File: src/rtl/json_lexer.sv
// Byte-stream lexer feeding a JSON pair counter: strips whitespace outside strings,
// masks escape sequences as '_', and buffers cleaned characters in a 4-deep FIFO.
module json_lexer (
  input  logic       clk,
  input  logic       reset,
  input  logic       in_valid,
  input  logic [7:0] in_char,
  output logic       in_ready,
  output logic       out_valid,
  output logic [7:0] out_char,
  input  logic       out_ready,
  output logic       esc_err,
  output logic [7:0] drop_cnt
);

  typedef enum logic [1:0] {
    S_OUTSIDE = 2'd0,
    S_IN_STR  = 2'd1,
    S_ESC     = 2'd2
  } lex_state_e;

  localparam logic [7:0] CH_QUOTE = 8'h22;
  localparam logic [7:0] CH_BSL   = 8'h5C;
  localparam logic [7:0] CH_MASK  = 8'h5F;

  lex_state_e state_q, state_d;
  logic [1:0] wr_ptr_q, rd_ptr_q;
  logic [2:0] count_q, count_d;
  logic [7:0] mem_q [4];
  logic       esc_err_q, esc_err_d;
  logic [7:0] drop_cnt_q, drop_cnt_d;

  logic       accept, pop, push, drop;
  logic [7:0] push_char;

  assign in_ready  = (count_q != 3'd4);
  assign out_valid = (count_q != 3'd0);
  assign accept    = in_valid && in_ready;
  assign pop       = out_valid && out_ready;
  // Gate the head so an empty FIFO presents 0x00 rather than stale storage.
  assign out_char  = out_valid ? mem_q[rd_ptr_q] : 8'h00;
  assign esc_err   = esc_err_q;
  assign drop_cnt  = drop_cnt_q;

  // NOTE: every signal gets a default before the case so no path leaves it unassigned (no latches).
  always_comb begin
    state_d   = state_q;
    push      = 1'b0;
    drop      = 1'b0;
    push_char = in_char;
    esc_err_d = esc_err_q;
    if (accept) begin
      unique case (state_q)
        S_OUTSIDE: begin
          if (in_char inside {8'h20, 8'h09, 8'h0A, 8'h0D}) begin
            drop = 1'b1;
          end else begin
            push = 1'b1;
            if (in_char == CH_QUOTE) state_d = S_IN_STR;
          end
        end
        S_IN_STR: begin
          if (in_char == CH_BSL) begin
            drop    = 1'b1;
            state_d = S_ESC;
          end else begin
            push = 1'b1;
            if (in_char == CH_QUOTE) state_d = S_OUTSIDE;
          end
        end
        S_ESC: begin
          push      = 1'b1;
          push_char = CH_MASK;
          state_d   = S_IN_STR;
          if (!(in_char inside {8'h22, 8'h5C, 8'h2F, 8'h62, 8'h66,
                                8'h6E, 8'h72, 8'h74, 8'h75})) begin
            esc_err_d = 1'b1;
          end
        end
        default: state_d = S_OUTSIDE;
      endcase
    end
  end

  always_comb begin
    drop_cnt_d = drop ? drop_cnt_q + 8'd1 : drop_cnt_q;
    unique case ({push, pop})
      2'b10:   count_d = count_q + 3'd1;
      2'b01:   count_d = count_q - 3'd1;
      default: count_d = count_q;
    endcase
  end

  // NOTE: sequential state uses non-blocking assignments so all registers update from pre-edge values.
  always_ff @(posedge clk or posedge reset) begin
    if (reset) begin
      state_q    <= S_OUTSIDE;
      wr_ptr_q   <= 2'd0;
      rd_ptr_q   <= 2'd0;
      count_q    <= 3'd0;
      esc_err_q  <= 1'b0;
      drop_cnt_q <= 8'd0;
    end else begin
      state_q    <= state_d;
      count_q    <= count_d;
      esc_err_q  <= esc_err_d;
      drop_cnt_q <= drop_cnt_d;
      if (push) wr_ptr_q <= wr_ptr_q + 2'd1;
      if (pop)  rd_ptr_q <= rd_ptr_q + 2'd1;
    end
  end

  // NOTE: storage is deliberately not reset; count_q alone decides which entries are meaningful.
  always_ff @(posedge clk) begin
    if (push) mem_q[wr_ptr_q] <= push_char;
  end

endmodule

File: config.mk
export PLATFORM = asap7
export DESIGN_NAME = json_lexer
export DESIGN_NICKNAME = d
export VERILOG_FILES = /design/src/rtl/json_lexer.sv
export SDC_FILE = /design/constraint.sdc
export NUM_CORES = 1
export LEC_CHECK = 0
export BUFFER_PORTS_ARGS = -buffer_cell BUFx2_ASAP7_75t_R
export CAP_MARGIN = 40
export CORE_MARGIN = 1
export CORE_UTILIZATION = 30
export CORNER = TC
export CTS_BUF_LIST = BUFx4_ASAP7_75t_R
export DETAILED_ROUTE_END_ITERATION = 7
export HOLD_SLACK_MARGIN = 3.0
export PLACE_DENSITY = 0.47
export SLEW_MARGIN = 10
export SYNTH_ARGS = -nofsm -noshare
export SYNTH_HDL_FRONTEND = slang
export SYNTH_SLANG_ARGS = --single-unit
File: constraint.sdc
# times in ps, capacitances in fF
create_clock -name clk -period 820 [get_ports clk]
set_input_delay 164 -clock clk [delete_from_list [all_inputs] [get_ports clk]]
set_output_delay 164 -clock clk [all_outputs]
set_load 0.5 [all_outputs]
File: asap7_excerpts/config.mk
# Excerpt of asap7/config.mk
# A value set with ?= is a default, which the design's own settings replace.
export DONT_USE_CELLS          = *x1p*_ASAP7* *xp*_ASAP7*
export DONT_USE_CELLS          += SDF* ICG*
export IO_PLACER_H             ?= M4
export IO_PLACER_V             ?= M5
export MIN_ROUTING_LAYER       ?= M2
export MIN_CLK_ROUTING_LAYER   ?= M4
export MAX_ROUTING_LAYER       ?= M7
File: asap7_excerpts/tech.lef
# Excerpt of asap7/lef/asap7_tech_1x_201209.lef
LAYER M2
  TYPE ROUTING ;
  DIRECTION HORIZONTAL ;
  WIDTH 0.018 ;
  PITCH 0.045 0.036 ;
END M2
LAYER M3
  TYPE ROUTING ;
  DIRECTION VERTICAL ;
  PITCH 0.036 ;
  WIDTH 0.018 ;
END M3
LAYER M4
  TYPE ROUTING ;
  DIRECTION HORIZONTAL ;
  PITCH 0.048 ;
  WIDTH 0.024 ;
END M4
LAYER M5
  TYPE ROUTING ;
  DIRECTION VERTICAL ;
  PITCH 0.048 ;
  WIDTH 0.024 ;
END M5
LAYER M6
  TYPE ROUTING ;
  DIRECTION HORIZONTAL ;
  PITCH 0.064 ;
  WIDTH 0.032 ;
END M6
LAYER M7
  TYPE ROUTING ;
  DIRECTION VERTICAL ;
  PITCH 0.064 ;
  WIDTH 0.032 ;
  TYPE ROUTING ;
  DIRECTION VERTICAL ;
END M7
# Excerpt of asap7/lef/asap7sc7p5t_28_R_1x_220121a.lef
SITE asap7sc7p5t
  CLASS CORE ;
  SIZE 0.054 BY 0.270 ;
END asap7sc7p5t
File: asap7_excerpts/setRC.tcl
# Excerpt of asap7/setRC.tcl
# Resistance in kohm and capacitance in fF, per um of wire. Final timing uses extracted values instead.
set_layer_rc -layer M2 -resistance 4.62311E-02 -capacitance 1.84542E-01
set_layer_rc -layer M3 -resistance 3.63251E-02 -capacitance 1.53955E-01
set_layer_rc -layer M4 -resistance 2.03083E-02 -capacitance 1.89434E-01
set_layer_rc -layer M5 -resistance 1.93005E-02 -capacitance 1.71593E-01
set_layer_rc -layer M6 -resistance 1.18619E-02 -capacitance 1.76146E-01
set_layer_rc -layer M7 -resistance 1.25311E-02 -capacitance 1.47030E-01
set_wire_rc -signal -resistance 3.23151E-02 -capacitance 1.73323E-01
set_wire_rc -clock -resistance 5.13971E-02 -capacitance 1.44549E-01
File: asap7_excerpts/cells.lib
/* Excerpt of the cell library that the flow read, with its values unchanged. It holds, for a
   selection of cell families, the type with the most total area after synthesis of run 1. It also
   covers part of the worst setup path after synthesis of run 1. Some of that path's arcs have their
   delay table, in full. All files have the units and conditions of the first. Everything else is
   left out. */
/* asap7/lib/NLDM/asap7sc7p5t_AO_RVT_TT_nldm_211120.lib.gz */
library (asap7sc7p5t_AO_RVT_TT_nldm_211120) {
  delay_model : table_lookup;
  capacitive_load_unit (1,ff);
  leakage_power_unit : "1pW";
  time_unit : "1ps";
  voltage_unit : "1V";
  nom_temperature : 25;
  nom_voltage : 0.7;
  operating_conditions (PVT_0P7V_25C) {
    process : 1;
    temperature : 25;
    voltage : 0.7;
  }
  cell (AOI21x1_ASAP7_75t_R) {
    area : 0.11664;
    leakage_power () {
      value : 126.959;
    }
    pin (Y) {
      direction : output;
      function : "(!A1 * !B) + (!A2 * !B)";
      max_capacitance : 23.04;
    }
    pin (A1) {
      direction : input;
      capacitance : 1.11252;
    }
    pin (A2) {
      direction : input;
      capacitance : 0.963289;
    }
    pin (B) {
      direction : input;
      capacitance : 1.13437;
    }
  }
}
/* asap7/lib/NLDM/asap7sc7p5t_OA_RVT_TT_nldm_211120.lib.gz */
library (asap7sc7p5t_OA_RVT_TT_nldm_211120) {
  cell (OA211x2_ASAP7_75t_R) {
    area : 0.11664;
    leakage_power () {
      value : 158.446;
    }
    pin (Y) {
      direction : output;
      function : "(A1 * B * C) + (A2 * B * C)";
      max_capacitance : 92.16;
    }
    pin (A1) {
      direction : input;
      capacitance : 0.488092;
    }
    pin (A2) {
      direction : input;
      capacitance : 0.516908;
    }
    pin (B) {
      direction : input;
      capacitance : 0.393812;
    }
    pin (C) {
      direction : input;
      capacitance : 0.404454;
    }
  }
}
/* asap7/lib/NLDM/asap7sc7p5t_SEQ_RVT_TT_nldm_220123.lib */
library (asap7sc7p5t_SEQ_RVT_TT_nldm_220123) {
  cell (DFFHQNx1_ASAP7_75t_R) {
    area : 0.2916;
    leakage_power () {
      value : 229.737;
    }
    pin (QN) {
      direction : output;
      function : "IQN";
      max_capacitance : 46.08;
    }
    pin (CLK) {
      direction : input;
      capacitance : 0.474736;
    }
    pin (D) {
      direction : input;
      capacitance : 0.558822;
    }
    ff (IQN,IQNN) {
      clocked_on : "CLK";
      next_state : "!D";
    }
  }
}
/* asap7/lib/NLDM/asap7sc7p5t_SIMPLE_RVT_TT_nldm_211120.lib.gz */
library (asap7sc7p5t_SIMPLE_RVT_TT_nldm_211120) {
  lu_table_template (delay_template_7x7_x1) {
    variable_1 : input_net_transition;
    variable_2 : total_output_net_capacitance;
  }
  cell (AND5x2_ASAP7_75t_R) {
    area : 0.2916;
    pin (Y) {
      direction : output;
      function : "(A * B * C * D * E)";
      max_capacitance : 368.64;
      timing () {
        related_pin : "D";
        timing_sense : positive_unate;
        timing_type : combinational;
        cell_fall (delay_template_7x7_x1) {
          index_1 ("5, 10, 20, 40, 80, 160, 320");
          index_2 ("5.76, 11.52, 23.04, 46.08, 92.16, 184.32, 368.64");
          values ( \
            "34.9187, 44.9196, 64.0214, 101.744, 176.804, 326.629, 626.093", \
            "36.5739, 46.5772, 65.6818, 103.387, 178.466, 328.287, 627.747", \
            "40.091, 50.0823, 69.1961, 106.909, 181.982, 331.855, 631.272", \
            "47.4615, 57.4731, 76.5663, 114.263, 189.339, 339.165, 638.633", \
            "60.086, 70.1114, 89.2266, 126.94, 201.97, 351.881, 651.3", \
            "77.7431, 88.0389, 107.274, 145.062, 220.161, 369.971, 669.425", \
            "103.144, 113.988, 133.354, 170.979, 246.06, 396.063, 695.51" \
          );
        }
      }
    }
    pin (A) {
      direction : input;
      capacitance : 0.997415;
    }
    pin (B) {
      direction : input;
      capacitance : 0.948971;
    }
    pin (C) {
      direction : input;
      capacitance : 0.977818;
    }
    pin (D) {
      direction : input;
      capacitance : 0.947618;
    }
    pin (E) {
      direction : input;
      capacitance : 0.934934;
    }
  }
  cell (NAND2x1_ASAP7_75t_R) {
    area : 0.08748;
    leakage_power () {
      value : 91.2355;
    }
    pin (Y) {
      direction : output;
      function : "(!A) + (!B)";
      max_capacitance : 46.08;
      timing () {
        related_pin : "A";
        timing_sense : negative_unate;
        timing_type : combinational;
        cell_rise (delay_template_7x7_x1) {
          index_1 ("5, 10, 20, 40, 80, 160, 320");
          index_2 ("0.72, 1.44, 2.88, 5.76, 11.52, 23.04, 46.08");
          values ( \
            "10.3771, 13.3413, 19.1228, 30.5845, 53.379, 98.8811, 189.833", \
            "12.0925, 15.154, 20.9162, 32.3863, 55.2153, 100.62, 191.583", \
            "15.7507, 18.7545, 24.5881, 36.0576, 58.8838, 104.254, 195.214", \
            "21.3315, 25.3203, 32.1452, 43.7216, 66.2966, 111.945, 202.613", \
            "29.1912, 34.8475, 43.9521, 58.3469, 81.6269, 126.7, 217.199", \
            "40.4332, 48.1528, 60.5689, 80.4883, 110.823, 157.212, 247.532", \
            "57.4361, 67.6185, 84.5849, 111.54, 153.242, 214.379, 309.309" \
          );
        }
      }
    }
    pin (A) {
      direction : input;
      capacitance : 0.990183;
    }
    pin (B) {
      direction : input;
      capacitance : 0.990331;
    }
  }
  cell (XNOR2x2_ASAP7_75t_R) {
    area : 0.16038;
    leakage_power () {
      value : 236.537;
    }
    pin (Y) {
      direction : output;
      function : "(A * B) + (!A * !B)";
      max_capacitance : 92.16;
    }
    pin (A) {
      direction : input;
      capacitance : 0.972655;
    }
    pin (B) {
      direction : input;
      capacitance : 0.940348;
    }
  }
}
Word level (Yosys, flattened, before mapping)

Memories as Yosys holds them, arrays and structs flattened.
Index checks and enable logic that the tools add are counted.

Bits of input ports: 12
Output and inout bits: 19
Logic and storage cells: 62
RAM bits: 32
Memories: 1
Bits in registers: 18

Equality and inequality tests: 21
Add/sub/neg operators: 5
Mux-type cells: 19
Bitwise operators: 1
Reduce and logical (&&, ||, !) cells: 9

Memories:

| name  | depth | bits a word | rd ports | clocked after Yosys merged registers in | wr ports | line | source |
|---|---|---|---|---|---|---|---|
| mem_q | 4     | 8           | 1        | 0                                       | 1        | 29   | `logic [7:0] mem_q [4];` |

Operators by type and width:

| kind                                                                  | count |
|---|---|
| 8-bit by 7-bit equality test with 1-bit output, second input constant | 7 |
| 8-bit by 4-bit equality test with 1-bit output, second input constant | 3 |
| 8-bit by 6-bit equality test with 1-bit output, second input constant | 3 |
| 8-bit 2-to-1 mux                                                      | 3 |
| 9-bit nonzero test                                                    | 1 |
| 8-bit by 1-bit adder with 8-bit output, second input constant         | 1 |
| 1-bit 2-to-1 mux                                                      | 8 |
| 2-bit 2-to-1 mux                                                      | 4 |
| 3-bit != test, second input constant                                  | 2 |
| 2-bit case mux with 3 select lines                                    | 1 |
| 3-bit case mux with 2 select lines                                    | 1 |
| 2-bit by 1-bit adder with 2-bit output, second input constant         | 2 |
| 2-bit by 1-bit equality test with 1-bit output, second input constant | 2 |
| 2-bit equality test, second input constant                            | 2 |
| 2-bit != test, second input constant                                  | 2 |
| 4-bit AND reduction                                                   | 1 |
| 4-bit nonzero test                                                    | 1 |
| 3-bit by 1-bit adder with 3-bit output, second input constant         | 1 |
| 1-bit case mux with 3 select lines                                    | 1 |
| 3-bit AND reduction                                                   | 1 |
| 3-bit nonzero test                                                    | 1 |
| 3-bit by 1-bit subtractor with 3-bit output, second input constant    | 1 |
| 1-bit logical AND                                                     | 2 |
| 2-bit zero test                                                       | 1 |
| other kinds (3)                                                       | 3 |

Depth between registers and ports, before layout

Gate-level depths: netlist of run 1.

Depth after elaboration: 7
Gate-level depth with buffers: 9
Mapped depth without buffers: 7

Least setup slack after synthesis of run 1

No wires, ideal clock.

Kind: input to register
From: input port in_char[2]
To: memory mem_q[3][6]
Stages: 8
Data arrival time: 418.7 ps
Buffers on the path: 2
Setup time: 17.4 ps
Slack: 383.8 ps
Path through: BUFx3 > OR5x1 > OR5x1 > AND2x4 > AND5x2 > BUFx12f > NAND2x1 > OA21x2

Longest elaborated chain between the ends: 7
Elaborated cells on any way between the ends: 12
Classes of those cells: eq/ne (5); mux (6); reduce/logical (1)

RTL lines:

| element                                                                                                          | line | source |
|---|---|---|
| from (decl)                                                                                                      | 7    | `input logic [7:0] in_char,` |
| 8-bit by 6-bit equality test with 1-bit output or 8-bit by 4-bit equality test with 1-bit output (tied branches) | 55   | `if (in_char inside {8'h20, 8'h09, 8'h0A, 8'h0D}) begin` |
| 4-bit nonzero test                                                                                               | 55   |  |
| 1-bit 2-to-1 mux                                                                                                 | 55   |  |
| 1-bit case mux with 3 select lines (*)                                                                           | 53   | `unique case (state_q)` |
| 1-bit 2-to-1 mux (*)                                                                                             | 52   | `if (accept) begin` |
| 1-bit 2-to-1 mux (*)                                                                                             | 115  | `if (push) mem_q[wr_ptr_q] <= push_char;` |
| 1-bit 2-to-1 mux (not written as such) (*)                                                                       | 115  |  |
| to (decl)                                                                                                        | 29   |  |

Every way passes the cells marked *; elsewhere a longest branch is shown, timed or not.

Final worst setup path of run 1

From: register rd_ptr_q[0]
To: output port out_char[5]

Longest elaborated chain between the ends: 2

RTL lines:

| element                | line | source |
|---|---|---|
| from (decl)            | 27   | `logic [1:0] wr_ptr_q, rd_ptr_q;` |
| from (signal assigned) | 109  | `if (pop) rd_ptr_q <= rd_ptr_q + 2'd1;` |
| memory 4 x 8 bit       | -    |  |
| 8-bit 2-to-1 mux       | 41   | `assign out_char = out_valid ? mem_q[rd_ptr_q] : 8'h00;` |
| to (decl)              | 10   | `output logic [7:0] out_char,` |

No other way between the ends.

Cells and area after synthesis of run 1, for the excerpt's cell types

Instances and area:

| library cell     | count | area (um^2) |
|---|---|---|
| DFFHQNx1         | 32    | 9.331 |
| AOI21x1          | 29    | 3.383 |
| NAND2x1          | 28    | 2.449 |
| XNOR2x2          | 13    | 2.085 |
| OA211x2          | 17    | 1.983 |
| AND5x2           | 1     | 0.292 |
| other types (25) | 181   | 20.587 |
| all cells        | 301   | 40.110 |

Slew, load and delay along the worst setup path after synthesis of run 1

No wires, ideal clock.

Kind: input to register
Arrival at the input port: 164.0 ps

Arcs:

| library cell | pins   | edges        | slew at the input (ps) | fanout | load (fF) | arc delay (ps) |
|---|---|---|---|---|---|---|
| BUFx3        | A to Y | fall to fall | 0.0                    | 7      | 5.24      | 20.3 |
| OR5x1        | D to Y | fall to fall | 16.4                   | 2      | 1.06      | 49.3 |
| OR5x1        | E to Y | fall to fall | 18.7                   | 2      | 2.11      | 56.1 |
| AND2x4       | A to Y | fall to fall | 26.3                   | 6      | 4.76      | 28.9 |
| AND5x2       | D to Y | fall to fall | 13.1                   | 7      | 8.07      | 41.7 |
| BUFx12f      | A to Y | fall to fall | 32.6                   | 10     | 6.59      | 25.7 |
| NAND2x1      | A to Y | fall to rise | 9.8                    | 1      | 0.57      | 11.4 |
| OA21x2       | B to Y | rise to rise | 13.5                   | 1      | 0.56      | 21.5 |

Data arrival time: 418.7 ps
Required time: 802.6 ps
Slack: 383.8 ps

==> out/results.txt, run 1 <==
The mean number of vias per cell is 6.25, and the sequential-to-total area share from yosys stat is 40.3%. TritonCTS created 5 clock buffers. After synthesis, the netlist uses 31 different library cells. The count of buffers added by post-CTS timing repair for setup was 0. The via total after detailed routing is 2658. Measured on the finished design, the core utilization comes to 34.4%.

The library cell used most frequently in the layout, excluding fill and tap cells, is INVx1. After detailed routing, the total wire length is 753 um. In this run the power spent charging and discharging nets is 0.000129 W. Maximum vdd drop: 1530 uV. Counting every sink on the clock net gives 50. The worst relative slew slack is 50.3%. The clock passes through at most 2 buffers. The floorplan step defined a core boundary enclosing 130 um^2.

Wire length of the first global-routing pass: 1200 um. The worst setup path is captured at a primary output. For this run, the total global-route usage over all layers was measured as 5.28%. The final weighted congestion in routability-driven placement is 0.516, and the die extent in y is 13.6 um. The area growth from synthesis to layout is 11.9%. The count of final hold-check violations is 0, and the final cycle utilization of the critical path is 54.9%. The number of antenna diodes in the final layout is 0.

Via count of the first global-routing pass: 2386. The multi-input logic area is 20.6 um^2, and the slew at the pin closest to its max-slew limit is 159 ps. TritonCTS built the clock tree. For this run, the detailed router's first-pass iteration total came to 4.

The total internal power was 0.000218 W; the hold path depth was 1. The count of input and output buffers was 30; the fraction of registers with async set/reset was 36.0%. The number of maximum-capacitance violations was 0; the register share of total power was 43.1%. The mapped netlist covers 40.1 um^2.

The detailed router finished its first iteration with 31 violations. Detailed placement finished with a half-perimeter wire length of 569 um. The clock transition at the registers of the reported paths was 30 ps. In the final routing, the length of wire on M2 measures 358 um. The cell count of the worst reg-to-reg path was 4. The horizontal die dimension is 13.6 um. After synthesis the netlist holds a flip-flop and latch count of 50. The data required time of the worst path was 656 ps; the leakage power was 32.9 nW.

The final-layout setup total negative slack was 0 ps. The H-tree was split into 2 levels. The final layout contains 352 nets. The commonest register cell after synthesis was DFFHQNx1. The share of total power dissipated in combinational logic is 45.9%. The run gives 34 as the pin count of the biggest net entering global routing. Once the floorplan was initialized, standard cells occupied 30.8% of the core. Across the routed clock network, the largest skew measured is 3.71 ps.

The initialized floorplan defines 42 standard-cell rows. The run finished with clean final reports. Static timing analysis puts the maximum clock frequency at 2.22 GHz. The worst min-delay path category was reg2reg. After detailed routing, the M4 layer carries 43 um of wire. For the worst-skew pair later-pin latency, the log shows 61 ps. After clock tree synthesis, the flow added hold-fix buffers numbering 0. The areal power density over the cells is 7750 nW/um^2.

The tools report the sequential cell area as 16.2 um^2. The data arrival time of the critical path was 286 ps. By area the synthesized netlist is led by DFFHQNx1 (23%), DFFASRHQNx1 (17%), AOI21x1 (8.4%), NAND2x1 (6.1%), XNOR2x2 (5.2%). The startpoint class of the critical path is a register.

The run gives 1 as the synthesis warning total. Amount of wire on M3 after detailed routing: 328 um. The highest fanout seen on the critical path works out to 10. Of the total power, the clock network draws 11.0%. Net switching is 37.2% of the power.

Averaged over all synthesized cells, the footprint is 0.133 um^2. Boundary pin count: 31. The smallest clock period supported by the final layout is computed as 450 ps. The number of slew-limit violations in the final report was 0. The critical path class was reg2out. Summed over its instances, the top area cell type makes up 23.3% of the synthesized netlist area. The tools report the total of fill cells in the finished design as 659. The die covers 184 um^2. The post-cts sizing count came out at 0.

In the synthesized netlist, the number of instances is 301. The library cell with the largest summed area after synthesis is DFFHQNx1. The tree is rooted in a BUFx4. The number of endpoints failing setup at the final stage came out at 0. After global routing the overflow that remains totals 0. The run gives 0 as the number of nets with antenna violations after routing. The library cells used most frequently in the layout, excluding fill and tap cells, are INVx1 (43), DFFHQNx1 (32), BUFx2 (30). Of the cells placed in the final design, the portion with a size suffix greater than 1 is 29.6%.

The reg-to-reg setup timing slack came out at 486 ps. Setup repair after global routing left no endpoint under its margin. The routed length per placed instance was 1.77 um; the number of remaining DRC errors was 0.
[flip-flops by register name (all words and copies together) (netlist names)]
name	count
count_q	3
drop_cnt	8
esc_err	1
mem_q	32
rd_ptr_q	2
state_q	2
wr_ptr_q	2
[cell usage after synthesis, drive strengths merged, types with 2 or more instances]
| cell type | instances |
|---|---|
| NAND2 | 29 |
| AND5 | 5 |
| XNOR2 | 15 |
| DFFASRHQN | 18 |
| AND3 | 15 |
| DFFHQN | 32 |
| OAI21 | 2 |
| OA21 | 16 |
| OA211 | 17 |
| AOI21 | 29 |
| OR4 | 5 |
| NOR2 | 11 |
| AO21 | 4 |
| AND4 | 18 |
| AND2 | 7 |
| OR3 | 7 |
| OR2 | 5 |
| OR5 | 3 |
| BUF | 16 |
| INV | 43 |
[worst max-delay path, stage by stage, from the launching register on]
cell and delay (ps):
DFFASRHQNx1 84, INVx1 44, OA211x2 54, OA21x2 24, BUFx2 18
[final timing paths]
kind | startpoint | endpoint
worst max-delay path | rd_ptr_q[0] | out_char[5]
worst min-delay path | mem_q[2][2] | mem_q[2][2]
worst max register to register | wr_ptr_q[1] | mem_q[3][2]
worst min register to register | mem_q[2][2] | mem_q[2][2]
max in group asynchronous | reset | esc_err
min in group asynchronous | reset | rd_ptr_q[1]
[cell families after synthesis]
logic type / synth area share, %
AND/OR/NAND/NOR: 25.5
buffers and inverters: 8.29
other: 0.109
AO/OA/AOI/OAI: 19.8
flip-flops: 40.3
XOR/XNOR: 6.07
[per-stage QoR]
stage,std cells,hold WS (ps),cell area [um^2],power [W],setup slack [ps]
2_1_floorplan,318,51.6,40.9,0.000292,384
3_5_place_dp,417,53.2,44.1,0.000316,343
5_1_grt,425,53.7,44.9,0.000365,351
6_report,425,52.0,44.9,0.000348,370
3_3_place_gp,417,53.2,44.1,0.000314,346
4_1_cts,425,52.6,44.9,0.000352,361
[power by group through the flow]
stage                     registers (W)  clock network, W  logic, W
final                          0.000150         0.0000383  0.000160
after detailed placement       0.000153                 0  0.000162
after global routing           0.000153         0.0000415  0.000170
after global placement         0.000153                 0  0.000161
after floorplan                0.000142                 0  0.000150
after CTS                      0.000150         0.0000396  0.000162
[final cells by class]
class / count / area share [%]
repair buffers: 31 / 5.07
tie cells: 18 / 1.75
multi-input cells: 191 / 45.9
well taps: 84 / 5.46
inverters: 43 / 4.19
flip-flops and latches: 50 / 36.0
clock buffers: 5 / 1.14
clock inverters: 3 / 0.552
[routing by layer]
metal,share of wire [%],vias up,global-route usage (%)
M7,0,-,0
M6,0,0,0
M5,2.9,0,1.75
M4,5.7,21,2.20
M3,44,90,8.89
M2,48,1465,13.3
M1,-,1082,-
Note: power is estimated with default switching activity, not from simulation.
==> run 2: changes to the inputs <==
PLACE_DENSITY = 0.49   (was 0.47)
clock period = 360 ps   (was 820 ps; I/O delays follow)
==> run 2 against run 1 <==
Effect of this change: cell count is 6.6% higher; first-iteration DRC count is 94% higher; routed wire length is 2.8% higher; sequential share of layout area is 2.1 points lower; largest cell class unchanged; critical path type unchanged; combinational power grew to 2.7 times the previous value.
==> out/results.txt, run 2 (synthesized netlist as in run 1, its figures left out) <==
The run finished with clean final reports. The tools report the number of H-tree branching levels as 2 (unchanged). The data arrival time of the critical path was 277 ps (-9 ps). The highest fanout seen on the critical path works out to 33 (+23).

Number of gates on the worst path with buffers counted: 5 (+1). The slew at the pin closest to its max-slew limit was 158 ps (-1.05 ps). In the layout the commonest cells are INVx1 (43), DFFHQNx1 (32), BUFx2 (30). The maximum vdd drop is 4100 uV (+170%). For the via count of the first global-routing pass, the log shows 2526 (+5.9%). The critical path class was reg2out.

The run gives 0 (unchanged) as the residual overflow from global routing. The run gives 47.7 um^2 (+6.2%) as the final standard cell area without fillers. The via total after detailed routing was 2784 (+4.7%). The logs give 0 (unchanged) for the number of maximum-capacitance violations and 38 ps (-447 ps) for the reg-to-reg setup timing slack.

The beginning of the critical path is rd_ptr_q[1]. The mean number of vias per cell was 6.15 (-1.7%). Dividing the final minimum period by the clock period gives 96.9%. The register with the most flip-flops in the final layout is mem_q. For the total iterations of the first detailed-routing run, the log shows 3 (-1). Number of buffers inserted by hold repair at cts: 0 (unchanged). The tools report the worst-skew pair later-pin latency as 60 ps (about the same). The die extent in y is 13.6 um (unchanged), and the post-cts sizing count is 0 (unchanged). The logs give 50 (unchanged) for the count of clock tree sinks and 50.6% (+0.33 points) for the worst relative slew slack. The logs give 0 (unchanged) for the number of endpoints failing setup at the final stage and 593 um (+4.3%) for the half-perimeter wire length of the detailed placement result. In this run the critical register-to-register path is captured at mem_q[0][4]. The most common cell after layout, fill and taps aside is INVx1.

The area overhead of the layout relative to synthesis is 18.8%, and the initial cell density of the core is 30.8% (unchanged). The clock transition at the registers of the reported paths was 28 ps (-2 ps); the timing-limited maximum frequency was 2.87 GHz. STA classifies the critical path startpoint as a register. The proportion of layout cells with a drive suffix above 1 is 35.0% (+5.3 points).

The biggest cell delay along the critical path is 58 ps (-26 ps). The tools report the post-detailed-placement cell area as 46.9 um^2 (+6.2%). The number of remaining DRC errors was 0 (unchanged); the routed length per placed instance was 1.71 um (-3.6%). Dominant delay contributor by cell family on the critical path: buffers and inverters. Endpoint type of the worst setup path: a primary output. Pin count of the biggest net entering global routing: 34 (unchanged). The min-delay analysis places its worst path in the category in2async. The cell count of the worst reg-to-reg path is 7 (+3). For the boundary pin count, the log shows 31 (unchanged). The leakage power was 37.9 nW (+15%); the total of fill cells in the finished design was 655 (-0.61%).

The tools report the number of nets with antenna violations after routing as 0 (unchanged). The run gives 380 (+8.0%) as the count of nets after finishing. The tools report the number of buffers on the longest clock path as 2 (unchanged). The areal power density over the cells was 17500 nW/um^2 (+130%); the final wirelength was 774 um (+2.8%). The count of input and output buffers was 30 (unchanged). The tools report the launch point of the worst reg-to-reg path as count_q[0].

The final weighted congestion in routability-driven placement was 0.530 (+2.8%); the buffers plus inverters on the worst setup path was 2 (unchanged). The slowest stage of the critical path is the DFFASRHQNx1 cell. The signal on the critical path passes through BUFx3 > NAND2x1 > OA211x2 > OA21x2 > BUFx2. The wire length of the first global-routing pass is 1240 um (+3.4%). The tools report the total routing usage reported by global routing as 5.48% (+0.21 points). The logs give 0 ps (unchanged) for the final-layout setup total negative slack and 0 (unchanged) for the count of buffers added by post-CTS timing repair for setup. The CTS buffer count is 5 (unchanged). For the total number of placement rows, the log shows 42 (unchanged). Detailed router's first-iteration violation count: 60 (+94%). The logs give 36.5% (+2.1 points) for the share of the core filled with cells in the final layout and 0 (unchanged) for the count of final hold-check violations. The overall power came out at 0.000833 W (+140%). TritonCTS built the clock tree.

Time the final worst path needs with I/O delays and setup: 349 ps. The horizontal die dimension was 13.6 um (unchanged). Setup repair after global routing left no endpoint under its margin. The data required time of the worst path came out at 288 ps (-368 ps).

The total die area is 184 um^2 (unchanged). CTS root buffer: BUFx4. Number of flip-flops in the largest register: 32 (unchanged).

The number of slew-limit violations in the final report came out at 0 (unchanged). Total inserted antenna cells: 0 (unchanged). The run gives 4.48 ps (+0.770 ps) as the largest clock skew in the final design. For the placeable core area, the log shows 130 um^2 (unchanged).
## run 2: power by group
part	internal, W	total [W]	switching [W]
Sequential	0.000273	0.000318	0.0000453
Combinational	0.000225	0.000427	0.000202
Clock	0.0000332	0.0000880	0.0000549
Total	0.000531	0.000833	0.000303
## run 2: worst max path at each step
| stage | slack [ps] | to |
|---|---|---|
| 5_1_grt | 0.003 | out_char[7] |
| 3_5_place_dp | -6 | mem_q[3][0] |
| 4_1_cts | 10 | out_char[5] |
| 3_3_place_gp | -5 | mem_q[3][0] |
| 2_1_floorplan | 16 | mem_q[3][6] |
| 6_report | 11 | out_char[5] |
## run 2: final cells by class
type                       instances  area (um^2)  area share (%)
multi-input combinational        191         20.6            43.2
clock buffer                       6        0.612            1.28
timing repair buffer              59         5.02            10.5
tap                               84         2.45            5.14
sequential                        50         16.2            33.9
clock inverter                     2        0.175           0.367
inverter                          43         1.88            3.95
tie                               18        0.787            1.65
## run 2: worst reg2reg max path: cells and delay by family, from the launching register on
kind | cells | stage delay (ps)
AND/OR/NAND/NOR | 6 | 226
AO/OA/AOI/OAI | 1 | 12
flip-flops | 1 | 73
## run 2: routing by layer
layer | wire length (um) | up-vias | track usage, %
M2 | 344 | 1526 | 13.0
M1 | - | 1138 | -
M7 | 0 | - | 0
M3 | 359 | 98 | 10.2
M5 | 21 | 0 | 1.72
M6 | 0 | 0 | 0
M4 | 49 | 22 | 2.02
## run 2: through the flow
step	instances	hold WS, ps	setup slack, ps
detailed placement	445	53.2	-6.03
finish	453	45.5	11.1
CTS	453	46.6	10.2
global placement	445	53.2	-4.55
floorplan	318	51.6	15.8
global route	453	45.4	0.00266
==> run 3: changes to the inputs <==
ABC_AREA = 1   (was default)
==> run 3 against run 2 <==
Effect of this change: total power increased by 11%; critical path depth is the same; first-iteration DRC count shrank 65%; sequential power rose by 6.9%; fmax up 3.1%; largest power group unchanged.
==> out/results.txt, run 3 <==
The flow ran to the end, and the final reports show no timing, DRC or antenna violations. The placeable core area is 150 um^2 (+15%), and the combined area of all synthesized cells is 46.0 um^2 (+15%). The M4 routed wirelength was 27 um (-45%); the slew at the pin closest to its max-slew limit was 160 ps (+2.18 ps). For the wire length of the first global-routing pass, the log shows 1280 um (+3.0%). For the number of maximum-capacitance violations, the log shows 0 (unchanged).

Synthesis warning total: 1 (unchanged). For the M3 track demand over resource, the log shows 9.49% (-0.71 points). The final wirelength was 763 um (-1.4%). In the synthesized netlist the dominant register cell turns out to be DFFHQNx1. The most common cell after layout, fill and taps aside is INVx1.

The count of final hold-check violations is 0 (unchanged), and the areal power density over the cells is 18100 nW/um^2 (+3.3%). The time the final worst path needs with I/O delays and setup was 338 ps (-10.5 ps). The fraction of post-synthesis cell area in the top cell type by area was 20.3% (-3.0 points). The final cycle utilization of the critical path works out to 94.0% (-2.9 points).

The tools report the detailed router's first-iteration violation count as 21 (-65%). Setup repair after global routing left no endpoint under its margin. The tools report the total iterations of the first detailed-routing run as 2 (-1). Area overhead of the layout relative to synthesis: 11.7%. The highest fanout seen on the critical path works out to 16 (-52%). The initial cell density of the core came out at 30.7% (about the same). Library cell with the largest summed area after synthesis: DFFHQNx1. For the number of nets with antenna violations after routing, the log shows 0 (unchanged). The number of endpoints failing setup at the final stage is 0 (unchanged), and the CTS buffer count is 5 (unchanged).

After synthesis, the cell types taking the most area are DFFHQNx1 (20%), DFFASRHQNx1 (15%), OAI21x1 (9.6%), NAND2x1 (8.0%), AO21x1 (7.4%). In the synthesized netlist, the cells that appear most often are INVx1 (64), NAND2x1 (42), AO21x1 (39), OAI21x1 (38), DFFHQNx1 (32). The number of H-tree branching levels is 2 (unchanged), and the boundary pin count is 31 (unchanged). Mean number of vias per cell: 5.57 (-9.4%). For the share of the core filled with cells in the final layout, the log shows 34.3% (-2.2 points).

The tools report the total of fill cells in the finished design as 765 (+17%). The proportion of layout cells with a drive suffix above 1 was 24.8% (-10 points). The number of flip-flops in the largest register works out to 32 (unchanged).

The die extent in y came out at 14.4 um (+6.0%). Horizontal die dimension: 14.4 um (+6.0%). For the number of remaining DRC errors, the log shows 0 (unchanged).

Mean instance size in the synthesized netlist: 0.126 um^2 (-5.2%). The fraction of registers with async set/reset works out to 36.0% (unchanged). The pin count of the biggest net entering global routing was 19 (-44%).

The routed length per placed instance works out to 1.51 um (-12%). By instance count, the leading cell after synthesis is INVx1. For the maximum vdd drop, the log shows 2810 uV (-31%). The total routing usage reported by global routing is 4.70% (-0.78 points). The tools report the data arrival time of the critical path as 266 ps (-10 ps).

The post-cts sizing count came out at 0 (unchanged). The run gives 0 (unchanged) as the count of buffers added by post-CTS timing repair for setup. The endpoint type of the worst setup path is a primary output. The clock transition at the registers of the reported paths was 28 ps (about the same). The worst setup path is of the reg2out kind.

The via total after detailed routing is 2818 (+1.2%), and the total inserted antenna cells is 0 (unchanged). For the count of clock tree sinks, the log shows 50 (unchanged). The register name with the most flops was mem_q. The via count of the first global-routing pass was 2688 (+6.4%); the count of input and output buffers was 30 (unchanged). The run gives 207 um^2 (+12%) as the total die area. The reg-to-reg setup timing slack came out at 41 ps (+3 ps).

The top cell types in the final layout, fill and taps aside, are INVx1 (65), NAND2x1 (42), AO21x1 (39). The sequential-to-total area share from yosys stat is 35.1% (-5.1 points). The tools report the count of nets after finishing as 427 (+12%). The worst register-to-register path ends at mem_q[3][0]. The logs give 2 (unchanged) for the number of buffers on the longest clock path and 45 (+7.1%) for the total number of placement rows.

The tools report the residual overflow from global routing as 0 (unchanged). For the final-layout setup total negative slack, the log shows 0 ps (unchanged). The instance count of the mapped netlist came out at 364 (+21%). The worst relative slew slack is 50.0% (-0.68 points), and the global-route track usage on M2 is 10.7% (-2.3 points). The half-perimeter wire length of the detailed placement result was 607 um (+2.3%).

The number of storage elements in the synthesis netlist was 50 (unchanged). The number of buffers inserted by hold repair at cts was 0 (unchanged); the amount of wire on M3 after detailed routing was 378 um (+5.3%). The data required time of the worst path came out at 288 ps (about the same).

The final weighted congestion in routability-driven placement is 0.522 (-1.5%). The worst setup path is launched from a register. The largest clock skew in the final design came out at 3.50 ps (-0.976 ps).

TritonCTS built the clock tree. The global routing stage identified its most utilized layer as M2. The tools report the CTS root buffer as BUFx4.

The M2 wire length is 335 um (-2.6%). The cell count of the worst reg-to-reg path is 10 (+3), and the number of distinct library cell variants in the gate-level netlist after synthesis is 28 (-9.7%). The min-delay analysis places its worst path in the category in2async. The timing-limited maximum frequency was 2.95 GHz (+3.1%); the leakage power was 37.0 nW (-2.4%). The logs give 58 ps (-2 ps) for the worst-skew pair later-pin latency and 1.06% (-0.96 points) for the M4 routing resource usage after global routing.

The number of slew-limit violations in the final report is 0 (unchanged). The startpoint identified for the worst register-to-register timing path is count_q[0].
## run 3: cell types whose count changed after synthesis, moves of 12 or more
cell     previous run  this run
AOI21x1            29        14
OAI21x1             2        38
XNOR2x2            13         0
OA21x2             16         1
AO21x1              4        39
OA211x2            17         0
AND3x1             14         2
NAND2x1            28        42
NOR2x1             11        29
XOR2x2              0        13
INVx1              43        64
AND4x1             18         1
NAND2x2             1        19
## run 3: logic make-up (layout without fill, tap and decap cells)
family	Yosys count	after routing	synth area share, %
xor gates and xnor gates	13	13	4.54
other	1	18	0.0951
buffers and inverters	85	120	11.1
and+or+nand+nor	121	121	27.6
DFF	50	50	35.1
AOI/OAI and AO/OA	94	94	21.5
## run 3: per-layer routing
| metal | vias up | share of wire (%) |
|---|---|---|
| M7 | - | 0 |
| M1 | 1204 | - |
| M5 | 0 | 2.9 |
| M4 | 25 | 3.5 |
| M3 | 62 | 50 |
| M6 | 0 | 0 |
| M2 | 1527 | 44 |
## run 3: power by group
part	internal (W)	total, W	switching, W
clock	0.0000319	0.0000837	0.0000518
combinational	0.000227	0.000503	0.000276
sequential	0.000289	0.000340	0.0000512
total	0.000548	0.000927	0.000379
## run 3: final cells by class
class	instances	area, um^2	share of cell area [%]
multi-input cells	228	24.7	48.0
repair buffers	39	3.03	5.91
clock buffers	6	0.612	1.19
tie cells	18	0.787	1.53
clock inverters	2	0.117	0.227
flip-flops and latches	50	16.2	31.5
well taps	90	2.62	5.11
inverters	73	3.35	6.53
## run 3: how the worst max path moves through the flow
stage          slack, ps   startpoint     endpoint  cells after the start
4_1_cts               18  rd_ptr_q[1]  out_char[0]                      5
5_1_grt                9  rd_ptr_q[1]  out_char[0]                      5
2_1_floorplan         42   in_char[3]  mem_q[1][6]                     12
3_5_place_dp          12   in_char[1]  mem_q[3][0]                     11
6_report              22  rd_ptr_q[1]  out_char[0]                      5
3_3_place_gp          13   in_char[1]  mem_q[3][0]                     11
## run 3: worst max-delay path, stage by stage (launching register included)
cell and delay, ps:
DFFASRHQNx1 63, INVx1 45, AO21x1 38, AO21x1 24, AOI21x1 13, BUFx2 21
## run 3: per-stage QoR
stage / hold WS, ps / worst slack [ps] / cells / total power (W) / instance area [um^2]
floorplan: 63.0 / 41.9 / 381 / 0.000784 / 46.7
global placement: 65.8 / 12.7 / 498 / 0.000855 / 50.6
detailed placement: 66.1 / 12.2 / 498 / 0.000858 / 50.6
CTS: 48.1 / 18.4 / 506 / 0.000939 / 51.3
global route: 51.8 / 8.62 / 506 / 0.000971 / 51.3
finish: 46.3 / 21.6 / 506 / 0.000927 / 51.3
